## src/rtl/mem_port_arbiter.sv

```systemverilog
// mem_port_arbiter: serialises a data port and a fetch port onto one memory controller.
// Define MEM_ARB_RR_EN for round-robin arbitration instead of fixed D-over-I priority.
module mem_port_arbiter #(
  parameter int READ_WAIT  = 2,
  parameter int WR_PULSE   = 2,
  parameter int WR_TIMEOUT = 15
) (
  input  logic        clk50M,
  input  logic        rst,
  input  logic        d_req,
  input  logic        d_we,
  input  logic [31:0] d_addr,
  input  logic [31:0] d_wdata,
  output logic [31:0] d_rdata,
  output logic        d_ack,
  input  logic        i_req,
  input  logic [31:0] i_addr,
  output logic [31:0] i_rdata,
  output logic        i_ack,
  output logic        mem_is_write,
  output logic        mem_opt_is_lw,
  output logic [31:0] mem_addr,
  output logic [31:0] mem_data_in,
  input  logic [31:0] mem_data_out,
  input  logic        mem_busy,
  output logic        wr_timeout
);
  localparam logic [2:0] S_IDLE = 3'd0, S_RD = 3'd1, S_WRP = 3'd2, S_WRW = 3'd3, S_RESP = 3'd4;
  localparam logic [3:0] RW_END = 4'(READ_WAIT - 1);
  localparam logic [3:0] WP_END = 4'(WR_PULSE - 1);
  localparam logic [3:0] TO_END = 4'(WR_TIMEOUT - 1);
  logic [2:0] state;
  logic [3:0] cnt;
  logic       port;
  logic       pick_i;
`ifdef MEM_ARB_RR_EN
  logic ptr;
  always_comb pick_i = i_req && (!d_req || ptr);
  always_ff @(posedge clk50M)
    if (rst) ptr <= 1'b0;
    else if (state == S_IDLE && (d_req || i_req)) ptr <= !pick_i;
`else
  always_comb pick_i = i_req && !d_req;
`endif
  assign mem_is_write  = state == S_WRP;
  assign mem_opt_is_lw = state == S_RD;
  assign d_ack         = state == S_RESP && !port;
  assign i_ack         = state == S_RESP && port;
  always_ff @(posedge clk50M)
    if (rst) begin
      state       <= S_IDLE;
      cnt         <= '0;
      port        <= 1'b0;
      mem_addr    <= '0;
      mem_data_in <= '0;
      d_rdata     <= '0;
      i_rdata     <= '0;
      wr_timeout  <= 1'b0;
    end else begin
      cnt <= cnt + 4'd1;
      case (state)
        S_IDLE: if (d_req || i_req) begin
          port     <= pick_i;
          cnt      <= '0;
          mem_addr <= (pick_i ? i_addr : d_addr) & ~32'd3;
          if (!pick_i) mem_data_in <= d_wdata;
          state    <= (!pick_i && d_we) ? S_WRP : S_RD;
        end
        S_RD: if (cnt == RW_END) begin
          if (port) i_rdata <= mem_data_out;
          else d_rdata <= mem_data_out;
          state <= S_RESP;
        end
        S_WRP: if (cnt == WP_END) begin
          cnt   <= '0;
          state <= S_WRW;
        end
        // busy still high on the last allowed cycle means the controller never finished
        S_WRW: if (!mem_busy || cnt == TO_END) begin
          wr_timeout <= wr_timeout | mem_busy;
          state      <= S_RESP;
        end
        default: state <= S_IDLE;
      endcase
    end
endmodule

```

## config.mk

```make
export PLATFORM = ihp-sg13g2
export DESIGN_NAME = mem_port_arbiter
export DESIGN_NICKNAME = d
export VERILOG_FILES = /design/src/rtl/mem_port_arbiter.sv
export SDC_FILE = /design/constraint.sdc
export NUM_CORES = 1
export LEC_CHECK = 0
export ABC_AREA = 0
export BUFFER_PORTS_ARGS = -buffer_cell sg13g2_buf_4
export CAP_MARGIN = 20
export CORE_MARGIN = 25
export CORE_UTILIZATION = 55
export DETAILED_ROUTE_END_ITERATION = 10
export PLACE_DENSITY = 0.89
export SLEW_MARGIN = 20
export SYNTH_ARGS = -nofsm -noshare
export SYNTH_HDL_FRONTEND = slang
export SYNTH_SLANG_ARGS = --single-unit
export TNS_END_PERCENT = 100
```

## constraint.sdc

```tcl
create_clock -name clk50M -period 1.9 [get_ports clk50M]
set_input_delay 0.19 -clock clk50M [delete_from_list [all_inputs] [get_ports clk50M]]
set_output_delay 0.19 -clock clk50M [all_outputs]
set_load 0.02 [all_outputs]
```

==> results of run 1 <==
-- stage by stage --
| stage | area (um^2) | hold WS (ns) |
|---|---|---|
| finish | 18500 | 0.00985 |
| global route | 18500 | 0.000410 |
| CTS | 18500 | 0.0000402 |
| detailed placement | 16500 | 0.284 |
| global placement | 16500 | 0.277 |
| floorplan | 12900 | 0.296 |
-- cell families after synthesis --
group | count (synthesis) | synth area share
mux | 30 | 0.0458
buf+inv | 71 | 0.0742
flops | 135 | 0.556
xor+xnor | 2 | 0.00244
other cells | 2 | 0.00122
simple gates | 266 | 0.186
compound gates | 174 | 0.135
-- layout by cell type, fill, tap and decap left out, types with 30 or more instances in the layout --
cell type,Yosys,routed
buf_8,21,34
nor3_1,36,36
buf_4,2,263
dlygate4sd3_1,0,32
tiehi,1,135
dfrbpq_1,135,135
mux2_1,30,30
a21oi_1,105,105
nor2_1,68,68
buf_1,37,81
nand3_1,65,65
nand2_1,69,69
o21ai_1,64,64
-- sequential cells by signal, summed over array words and instances, names as in the netlist --
| name | flops |
|---|---|
| port | 1 |
| i_rdata | 32 |
| mem_data_in | 32 |
| wr_timeout | 1 |
| state | 3 |
| cnt | 4 |
| d_rdata | 32 |
| mem_addr | 30 |
-- final cells by class --
cell class	count	area share
flip-flops and latches	135	0.357
repair buffers	382	0.269
multi-input cells	472	0.236
clock buffers	49	0.0811
tie cells	137	0.0536
clock inverters	7	0.00205
inverters	3	0.000881
-- worst max-delay path, cell delays in order, from the launching register on --
cell	delay, ns
dfrbpq_1	0.27
nand2b_2	0.14
nor4_2	0.40
buf_2	0.25
buf_1	0.23
nand3_1	0.16
a21oi_1	0.12
-- routing by layer --
layer   vias up  GRT usage  wire length [um]
Metal5        -          0                48
Metal4       14    0.00239              1590
Metal3      274      0.177             14800
Metal2     3209      0.324             20000
Metal1     3329          -                 -
-- how the worst min path moves through the flow --
stage | end | slack [ns]
3_3_place_gp | wr_timeout | 0.28
6_report | mem_addr[9] | 0.01
4_1_cts | i_rdata[6] | 0.00004
3_5_place_dp | wr_timeout | 0.28
5_1_grt | d_rdata[0] | 0.0004
2_1_floorplan | mem_data_in[0] | 0.30
-- power by group through the flow --
stage | Clock [mW] | Combinational [mW] | Sequential [mW]
after floorplan | 0 | 0.838 | 4.54
after global placement | 0 | 1.57 | 4.42
after detailed placement | 0 | 1.61 | 4.43
after CTS | 3.58 | 1.68 | 4.40
after global routing | 3.73 | 1.84 | 4.43
final | 3.59 | 1.70 | 4.41
==> results by group, run 1 <==
Status
  • Outcome: complete, but fails checks
  • Failing checks: max-fanout violations

Place
  • Place WS: 0.344 ns
  • Port Buffer Count: 260
  • Placed Cells: 1097
  • Hpwl dp: 26.3 mm
  • Gpl congestion: 0.605

Route
  • WL/cell: 30.7 um
  • 1st-iter DRT viols: 548
  • Routed wire length: approximately 36 mm
  • DR pass1 iterations: 5
  • Drt drc: 0
  • Vias per inst: 5.76
  • Number of routed nets with antenna violations: 0
  • Total number of vias: approximately 7000

STA
  • Tcrit/Tclk final: 0.896
  • Slew @ Worst Pin: roughly 0.42 ns
  • Setup TNS: 0 ns
  • RSZ-0062 raised after global routing: false
  • Fin. max-slew vios: 0
  • Final setup fails: 0
  • Setup WS post-layout: 0.198 ns
  • Final min period: 1.70 ns
  • Hold Fails Final Rpt: 0
  • Pins over their fanout limit: 1
  • Relative slew slack: 0.834
  • Clock skew: 0.0107 ns
  • FMAX: 0.588 GHz

Synth
  • Sequential element share of the synthesized area: 0.556
  • Synth Cell Area: approximately 12000 um^2
  • Post-synth top area share: 0.556
  • Netlist cell types: 29
  • Commonest cells in the synthesized netlist: 135 x dfrbpq_1, 105 x a21oi_1, 69 x nand2_1
  • Synth Register Bits: 135
  • Synth Area per Inst: 17.5 um^2
  • Main synth FF type: dfrbpq_1
  • Synth area leaders: dfrbpq_1 56%, a21oi_1 8.0%, nand3_1 5.0%, o21ai_1 4.9%, mux2_1 4.6%
  • Syn. warnings: 1
  • Synth area leader: dfrbpq_1
  • Top-count cell post-synth: dfrbpq_1
  • Cells after Synth: about 700

Worst setup path
  • Worst EP required: 2.12 ns
  • CP endpoint: i_rdata[30]
  • R2R Path End: i_rdata[30]
  • Critical Path AT: around 1.9 ns
  • Critical path class: reg -> reg
  • R2R depth: 6
  • Setup crit start kind: register
  • R2R setup slack: 0.20 ns
  • Peak fanout along the critical path: 8
  • RR Startpoint: state[0]
  • Worst setup path startpoint: state[0]
  • Setup crit end kind: register

Power
  • Switching Fraction: 0.225
  • PD cells: around 520 nW/um^2
  • Tot Pwr: a little under 10 mW
  • Power share of the clock group: 0.370
  • Psw: 2.18 mW
  • LEAKAGE: 350 nW
  • Cell internal pwr: approximately 7.5 mW
  • Sequential share of power: 0.454
  • IR drop worst, VDD: 3.63 mV
  • Combinational Power Share: 0.176

Floorplanning
  • Row count: 38
  • Die Width: 197 um
  • # IOs: 267
  • Die Ht: 197 um
  • Initial Util: 0.565
  • Core area: 21000 um^2
  • N_taps: 0
  • Die Area: 38800 um^2

Finish
  • Fin util: 0.882
  • Area Growth Syn to Fin: 56.0%
  • Multi-input logic area: 4380 um^2
  • Final Net Count: 1314
  • Share of layout cells above drive strength 1: 0.272
  • Antenna cells: 0
  • Fillers: 643
  • Reg area: around 6600 um^2
  • Non-Filler Instances: 1185

Clock network
  • Cts bufs inserted: 49
  • # hold bufs at CTS: 30
  • Worst-path clk slew: 0.02 ns
  • CTS tree: done
  • Clk buf depth: 3
  • CTS root buf: buf_8
  • Post-CTS Setup Inserts: 0
  • Worst skew pair latency: 0.36 ns
  • Clock sink total: 135
  • H-tree depth reported by CTS: 5
  • Post-CTS Resized: 0

GRT
  • Pin count of the biggest net entering global routing: 17
  • GRT overflow: 0
  • First-pass GRT wire length: 52.8 mm
  • Initial antenna violation count: 0
  • Overall Global Routing Usage: 0.122
  • Number of global-route vias before repair: roughly 7000

Worst hold path
  • Worst hold path depth: 2
  • Worst hold start: rst
  • Hold Crit Class: in -> reg

Job
  • Max-cap check violation count: 0
No activity file was read; power rests on OpenSTA's default activity.
==> run 2: changes to the inputs <==
- CAP_MARGIN: 20 -> unset
- CORE_UTILIZATION: 55 -> 46
- PLACE_DENSITY: 0.89 -> 0.8
- clock period: 1.9 -> 1.4 ns (I/O delays scaled with it)
==> run 2 against run 1 <==
Net effect:
- the flow still finishes with violations (max-fanout violations)
- clock power is 35% higher
- via count is 1.5% lower
- critical path depth stayed put
- highest routed layer is now Metal4
- register-to-register slack worse by 0.12 ns
- critical path type unchanged
- final area is 3.6% higher
- largest power group unchanged
==> results by group, run 2 (synthesis gave the netlist of run 1 again) <==
Status
  • Outcome: complete, but fails checks
  • Failing checks: max-fanout violations

Route
  • WL Metal2: 19.2 mm (-4.2%)
  • 1st-iter DRT viols: 472 (-14%)
  • WL/cell: 28.8 um (-6.3%)
  • Number of routed nets with antenna violations: 0 (unchanged)
  • Routed wire length: 35.3 mm (-2.9%)
  • Drt drc: 0 (unchanged)
  • Total number of vias: 6725 (-1.5%)
  • Metal4 Wirelength: 923 um (-42%)
  • Vias per inst: 5.48 (-4.9%)
  • DR pass1 iterations: 5 (unchanged)
  • Metal3 wire len: 15.3 mm (+3.2%)

Clock network
  • Worst-path clk slew: 0.03 ns (about the same)
  • Clock sink total: 135 (unchanged)
  • CTS root buf: buf_8
  • Worst skew pair latency: 0.37 ns (about the same)
  • Cts bufs inserted: 49 (unchanged)
  • Clk buf depth: 3 (unchanged)
  • CTS tree: done
  • H-tree depth reported by CTS: 5 (unchanged)

Floorplanning
  • Initial Util: 0.467 (-0.0983)
  • # IOs: 267 (unchanged)
  • Core area: 25500 um^2 (+21%)
  • Die Area: 44400 um^2 (+14%)
  • Row count: 42 (+11%)
  • Die Width: 211 um (+7.0%)
  • N_taps: 0 (unchanged)
  • Die Ht: 211 um (+7.0%)

Power
  • Cell internal pwr: 10.3 mW (+37%)
  • Switching Fraction: 0.221 (-0.00343)
  • Sequential share of power: 0.452 (-0.002)
  • Combinational Power Share: 0.181 (+0.005)
  • Psw: 2.92 mW (+34%)
  • IR drop worst, VDD: 28.0 mV (+670%)
  • PD cells: 688 nW/um^2 (+32%)
  • LEAKAGE: 590 nW (+69%)
  • Power share of the clock group: 0.367 (-0.003)

Job
  • Max-cap check violation count: 0 (unchanged)

STA
  • Fin. max-slew vios: 0 (unchanged)
  • Tcrit/Tclk final: 0.946 (+0.0507)
  • Setup TNS: 0 ns (unchanged)
  • Setup WS post-layout: 0.0752 ns (-0.123 ns)
  • Slew @ Worst Pin: 0.298 ns (-0.118 ns)
  • Pins over their fanout limit: 1 (unchanged)
  • Relative slew slack: 0.881 (+0.0472)
  • FMAX: 0.755 GHz (+28%)
  • Hold Fails Final Rpt: 0 (unchanged)
  • RSZ-0062 raised after global routing: false
  • Final setup fails: 0 (unchanged)
  • Final min period: 1.32 ns (-0.377 ns)
  • Clock skew: 0.0104 ns (-0.000344 ns)

GRT
  • First-pass GRT wire length: 52.0 mm (-1.6%)
  • Number of global-route vias before repair: 7023 (+1.0%)
  • GRT overflow: 0 (unchanged)
  • Initial antenna violation count: 0 (unchanged)
  • Pin count of the biggest net entering global routing: 17 (unchanged)
  • Overall Global Routing Usage: 0.104 (-0.0179)

Worst setup path
  • Delay-heaviest family, CP: simple AND/OR/NAND/NOR gates
  • Cell chain of the critical path: nand2b_2, or4_1, buf_4, buf_4, o21ai_1, a21oi_1
  • Critical path class: reg -> reg
  • Worst path max stage delay: 0.34 ns (-0.06 ns)
  • Worst setup path startpoint: state[2]
  • Worst EP required: 1.64 ns (-0.48 ns)
  • RR Startpoint: state[2]
  • Peak fanout along the critical path: 8 (unchanged)
  • Setup crit end kind: register
  • Buffer and inverter count on the worst path: 2 (unchanged)
  • Setup crit start kind: register
  • R2R setup slack: 0.08 ns (-0.12 ns)
  • Slowest-stage cell, CP: or4_1
  • Critical Path AT: 1.57 ns (-0.35 ns)
  • CP most frequent cell: buf_4

Finish
  • Finished Cell Area: 19200 um^2 (+3.6%)
  • Registers with the most flip-flops: d_rdata (32), i_rdata (32), mem_data_in (32)
  • Antenna cells: 0 (unchanged)
  • Share of layout cells above drive strength 1: 0.274 (+0.00189)
  • Area Growth Syn to Fin: 61.6%
  • Final Net Count: 1357 (+3.3%)
  • Commonest non-fill, non-tap cell in the layout: buf_4
  • Non-Filler Instances: 1228 (+3.6%)
  • Fin util: 0.755 (-0.127)
  • Commonest non-fill, non-tap cells in the layout: 265 x buf_4, 135 x dfrbpq_1, 135 x tiehi

Worst hold path
  • Hold Crit Class: in -> reg
  • Worst hold start: d_we

Place
  • Hpwl dp: 25.6 mm (-2.7%)
  • Placed Cells: 1106 (+0.82%)
  • Place WS: 0.0650 ns (-0.279 ns)
  • Gpl congestion: 0.591 (-2.3%)
  • Placed inst area: 16600 um^2 (+0.65%)
  • Port Buffer Count: 260 (unchanged)
-- run 2: cell types whose count changed in the layout (fill, tap and decap cells not counted), sizes merged --
cell         before  now
buf             399  409
dlygate4sd3      32   65
-- run 2: worst reg2reg max path, stage delays in order (launching register included) --
cell and delay [ns]:
dfrbpq_1 0.22, nand2b_2 0.15, or4_1 0.34, buf_4 0.15, buf_4 0.11, o21ai_1 0.13, a21oi_1 0.10
-- run 2: metrics by stage --
stage | power (mW) | hold WS (ns)
global route | 13.7 | 0.0318
detailed placement | 8.24 | 0.283
finish | 13.2 | 0.0362
global placement | 8.19 | 0.278
floorplan | 7.30 | 0.246
CTS | 13.2 | 0.0192
-- run 2: repair_timing --
item,CTS,global route
endpoints found under the hold margin,97,0
gates resized for setup,1,5
pin swaps,0,1
setup buffers,0,1
hold buffers,65,0
setup endpoints to repair,1,23
-- run 2: cell type report --
type / count / area [um^2]
Clock buffer: 49 / 1500
Clock inverter: 7 / 38.1
Fill cell: 1005 / 6240
Inverter: 3 / 21.8
Multi-Input combinational cell: 472 / 4380
Sequential cell: 135 / 6610
Tie cell: 137 / 994
Timing Repair Buffer: 425 / 5660
-- run 2: final timing paths --
| check | end | depth (start not counted) |
|---|---|---|
| worst max-delay path | i_rdata[24] | 6 |
| worst min-delay path | state[1] | 4 |
| worst max register to register | i_rdata[24] | 6 |
| worst min register to register | wr_timeout | 2 |
-- run 2: layer usage --
| metal | up-vias | share of wire | track usage |
|---|---|---|---|
| Metal5 | - | 0 | 0 |
| Metal2 | 3142 | 0.54 | 0.269 |
| Metal4 | 0 | 0.026 | 0.000884 |
| Metal3 | 173 | 0.43 | 0.157 |
| Metal1 | 3410 | - | - |
-- run 2: power by group through the flow --
stage,clock [mW],combinational (mW),sequential [mW]
global placement,0,2.19,6.00
detailed placement,0,2.22,6.01
CTS,4.86,2.35,5.98
floorplan,0,1.14,6.16
finish,4.85,2.39,5.98
global route,5.06,2.59,6.01
==> run 3: changes to the inputs <==
- SETUP_SLACK_MARGIN: unset -> 0.5
==> run 3 against run 2 <==
Net effect:
- the run still ends with max-fanout violations unresolved
- first-iteration DRC count increased by 20%
- fmax increased by 7.1%
- non-clock buffer count increased by 71
- cell count increased by 5.9%
==> results by group, run 3 (synthesis gave the netlist of run 1 again) <==
Status
  • Outcome: complete, but fails checks
  • Failing checks: max-fanout violations

Floorplanning
  • N_taps: 0 (unchanged)
  • # IOs: 267 (unchanged)
  • Die Width: 211 um (unchanged)
  • Die Ht: 211 um (unchanged)
  • Die Area: 44400 um^2 (unchanged)
  • Core area: 25500 um^2 (unchanged)
  • Initial Util: 0.467 (unchanged)
  • Row count: 42 (unchanged)

Route
  • Vias per inst: 5.69 (+3.9%)
  • Total number of vias: 7396 (+10%)
  • Drt drc: 0 (unchanged)
  • Number of routed nets with antenna violations: 0 (unchanged)
  • WL/cell: 32.1 um (+12%)
  • Routed wire length: 41.8 mm (+18%)
  • 1st-iter DRT viols: 567 (+20%)
  • DR pass1 iterations: 4 (-1)

STA
  • Clock skew: 0.0107 ns (+0.000358 ns)
  • FMAX: 0.809 GHz (+7.1%)
  • Final setup fails: 0 (unchanged)
  • Slew @ Worst Pin: 0.345 ns (+0.0471 ns)
  • RSZ-0062 raised after global routing: true
  • Setup TNS: 0 ns (unchanged)
  • Fin. max-slew vios: 0 (unchanged)
  • Pins over their fanout limit: 1 (unchanged)
  • Setup WS post-layout: 0.164 ns (+0.0884 ns)
  • Hold Slack: 0.0536 ns (+0.0175 ns)
  • Hold Fails Final Rpt: 0 (unchanged)
  • Tcrit/Tclk final: 0.883 (-0.0631)
  • Final min period: 1.24 ns (-0.0884 ns)
  • Relative slew slack: 0.862 (-0.0188)

GRT
  • First-pass GRT wire length: 58.4 mm (+12%)
  • Overall Global Routing Usage: 0.117 (+0.0131)
  • Initial antenna violation count: 0 (unchanged)
  • Number of global-route vias before repair: 7462 (+6.3%)
  • Pin count of the biggest net entering global routing: 17 (unchanged)
  • GRT overflow: 0 (unchanged)

Worst setup path
  • R2R setup slack: 0.16 ns (+0.09 ns)
  • RR Startpoint: state[2]
  • R2R Path End: d_rdata[4]
  • R2R depth: 8 (+2)
  • Setup crit end kind: register
  • Worst setup path startpoint: state[2]
  • Critical path class: reg -> reg
  • Setup crit start kind: register
  • Worst EP required: 1.63 ns (about the same)
  • Peak fanout along the critical path: 7 (-1)
  • Critical Path AT: 1.47 ns (-0.10 ns)

Clock network
  • Clock sink total: 135 (unchanged)
  • CTS tree: done
  • H-tree depth reported by CTS: 5 (unchanged)
  • Worst-path clk slew: 0.02 ns (about the same)
  • Clk buf depth: 3 (unchanged)
  • Cts bufs inserted: 49 (unchanged)
  • CTS root buf: buf_8
  • Worst skew pair latency: 0.37 ns (about the same)

Finish
  • Reg area: 6630 um^2 (+0.25%)
  • Area Growth Syn to Fin: 82.5%
  • Fillers: 731 (-27%)
  • Commonest non-fill, non-tap cells in the layout: 264 x buf_4, 135 x tiehi, 126 x dfrbpq_1
  • Non-Filler Instances: 1300 (+5.9%)
  • Antenna cells: 0 (unchanged)
  • Finished Cell Area: 21700 um^2 (+13%)
  • Multi-input logic area: 4940 um^2 (+13%)
  • Fin util: 0.852 (+0.0977)
  • Commonest non-fill, non-tap cell in the layout: buf_4
  • Final Net Count: 1428 (+5.2%)
  • Share of layout cells above drive strength 1: 0.420 (+0.146)
  • Registers with the most flip-flops: d_rdata (32), i_rdata (32), mem_data_in (32)

Worst hold path
  • Worst hold start: d_we
  • Worst hold path depth: 4 (unchanged)
  • Hold endpoint: state[1]
  • Hold Crit Class: in -> reg

Power
  • LEAKAGE: 517 nW (-12%)
  • Power share of the clock group: 0.335 (-0.032)
  • Switching Fraction: 0.233 (+0.0118)
  • Sequential share of power: 0.409 (-0.043)
  • Psw: 3.42 mW (+17%)
  • Combinational Power Share: 0.256 (+0.075)
  • Cell internal pwr: 11.2 mW (+9.3%)
  • PD cells: 676 nW/um^2 (-1.7%)
  • Tot Pwr: 14.7 mW (+11%)
  • IR drop worst, VDD: 7.60 mV (-73%)

Place
  • Placed inst area: 16900 um^2 (+1.9%)
  • Hpwl dp: 25.7 mm (+0.26%)
  • Port Buffer Count: 260 (unchanged)
  • Placed Cells: 1110 (+0.36%)
  • Place WS: 0.135 ns (+0.0696 ns)
  • Gpl congestion: 0.590 (-0.27%)

Job
  • Max-cap check violation count: 0 (unchanged)
[run 3: worst max-delay path by stage]
| stage | to | slack, ns | cells past startpoint |
|---|---|---|---|
| 2_1_floorplan | d_rdata[0] | 0.41 | 7 |
| 3_3_place_gp | i_rdata[3] | 0.17 | 6 |
| 3_5_place_dp | d_rdata[3] | 0.13 | 6 |
| 4_1_cts | d_ack | 0.25 | 5 |
| 5_1_grt | d_rdata[4] | 0.09 | 8 |
| 6_report | d_rdata[4] | 0.16 | 8 |
[run 3: power by group through the flow]
stage	clock [mW]	combinational [mW]	sequential, mW
6_report	4.91	3.75	6.00
5_1_grt	5.12	3.98	6.03
4_1_cts	4.86	3.32	5.99
3_5_place_dp	0	2.36	6.03
3_3_place_gp	0	2.33	6.02
2_1_floorplan	0	1.36	6.18
[run 3: timing repair]
action	4_1_cts	5_1_grt
setup buffers	51	17
endpoints found under the hold margin	97	0
resized for setup	156	76
setup endpoints to repair	137	141
hold buffers	65	0
pin swaps	33	43
[run 3: worst max-delay path, stage by stage (launching register included)]
cell      delay, ns
dfrbpq_2       0.19
nand2b_2       0.13
or4_1          0.24
buf_8          0.10
buf_16         0.08
buf_16         0.07
buf_1          0.07
o21ai_1        0.11
a21oi_1        0.11
[run 3: layout make-up]
type | instances | share of cell area
inverters | 3 | 0.00159
multi-input cells | 472 | 0.228
repair buffers | 496 | 0.348
tie cells | 137 | 0.0458
clock inverters | 7 | 0.00176
flip-flops and latches | 135 | 0.306
clock buffers | 50 | 0.0697
[run 3: metal layers]
metal | routed length, um | track usage | up-vias
Metal5 | 13 | 0 | -
Metal2 | 22700 | 0.309 | 3532
Metal4 | 1920 | 0.00383 | 4
Metal3 | 17100 | 0.170 | 299
Metal1 | - | - | 3561
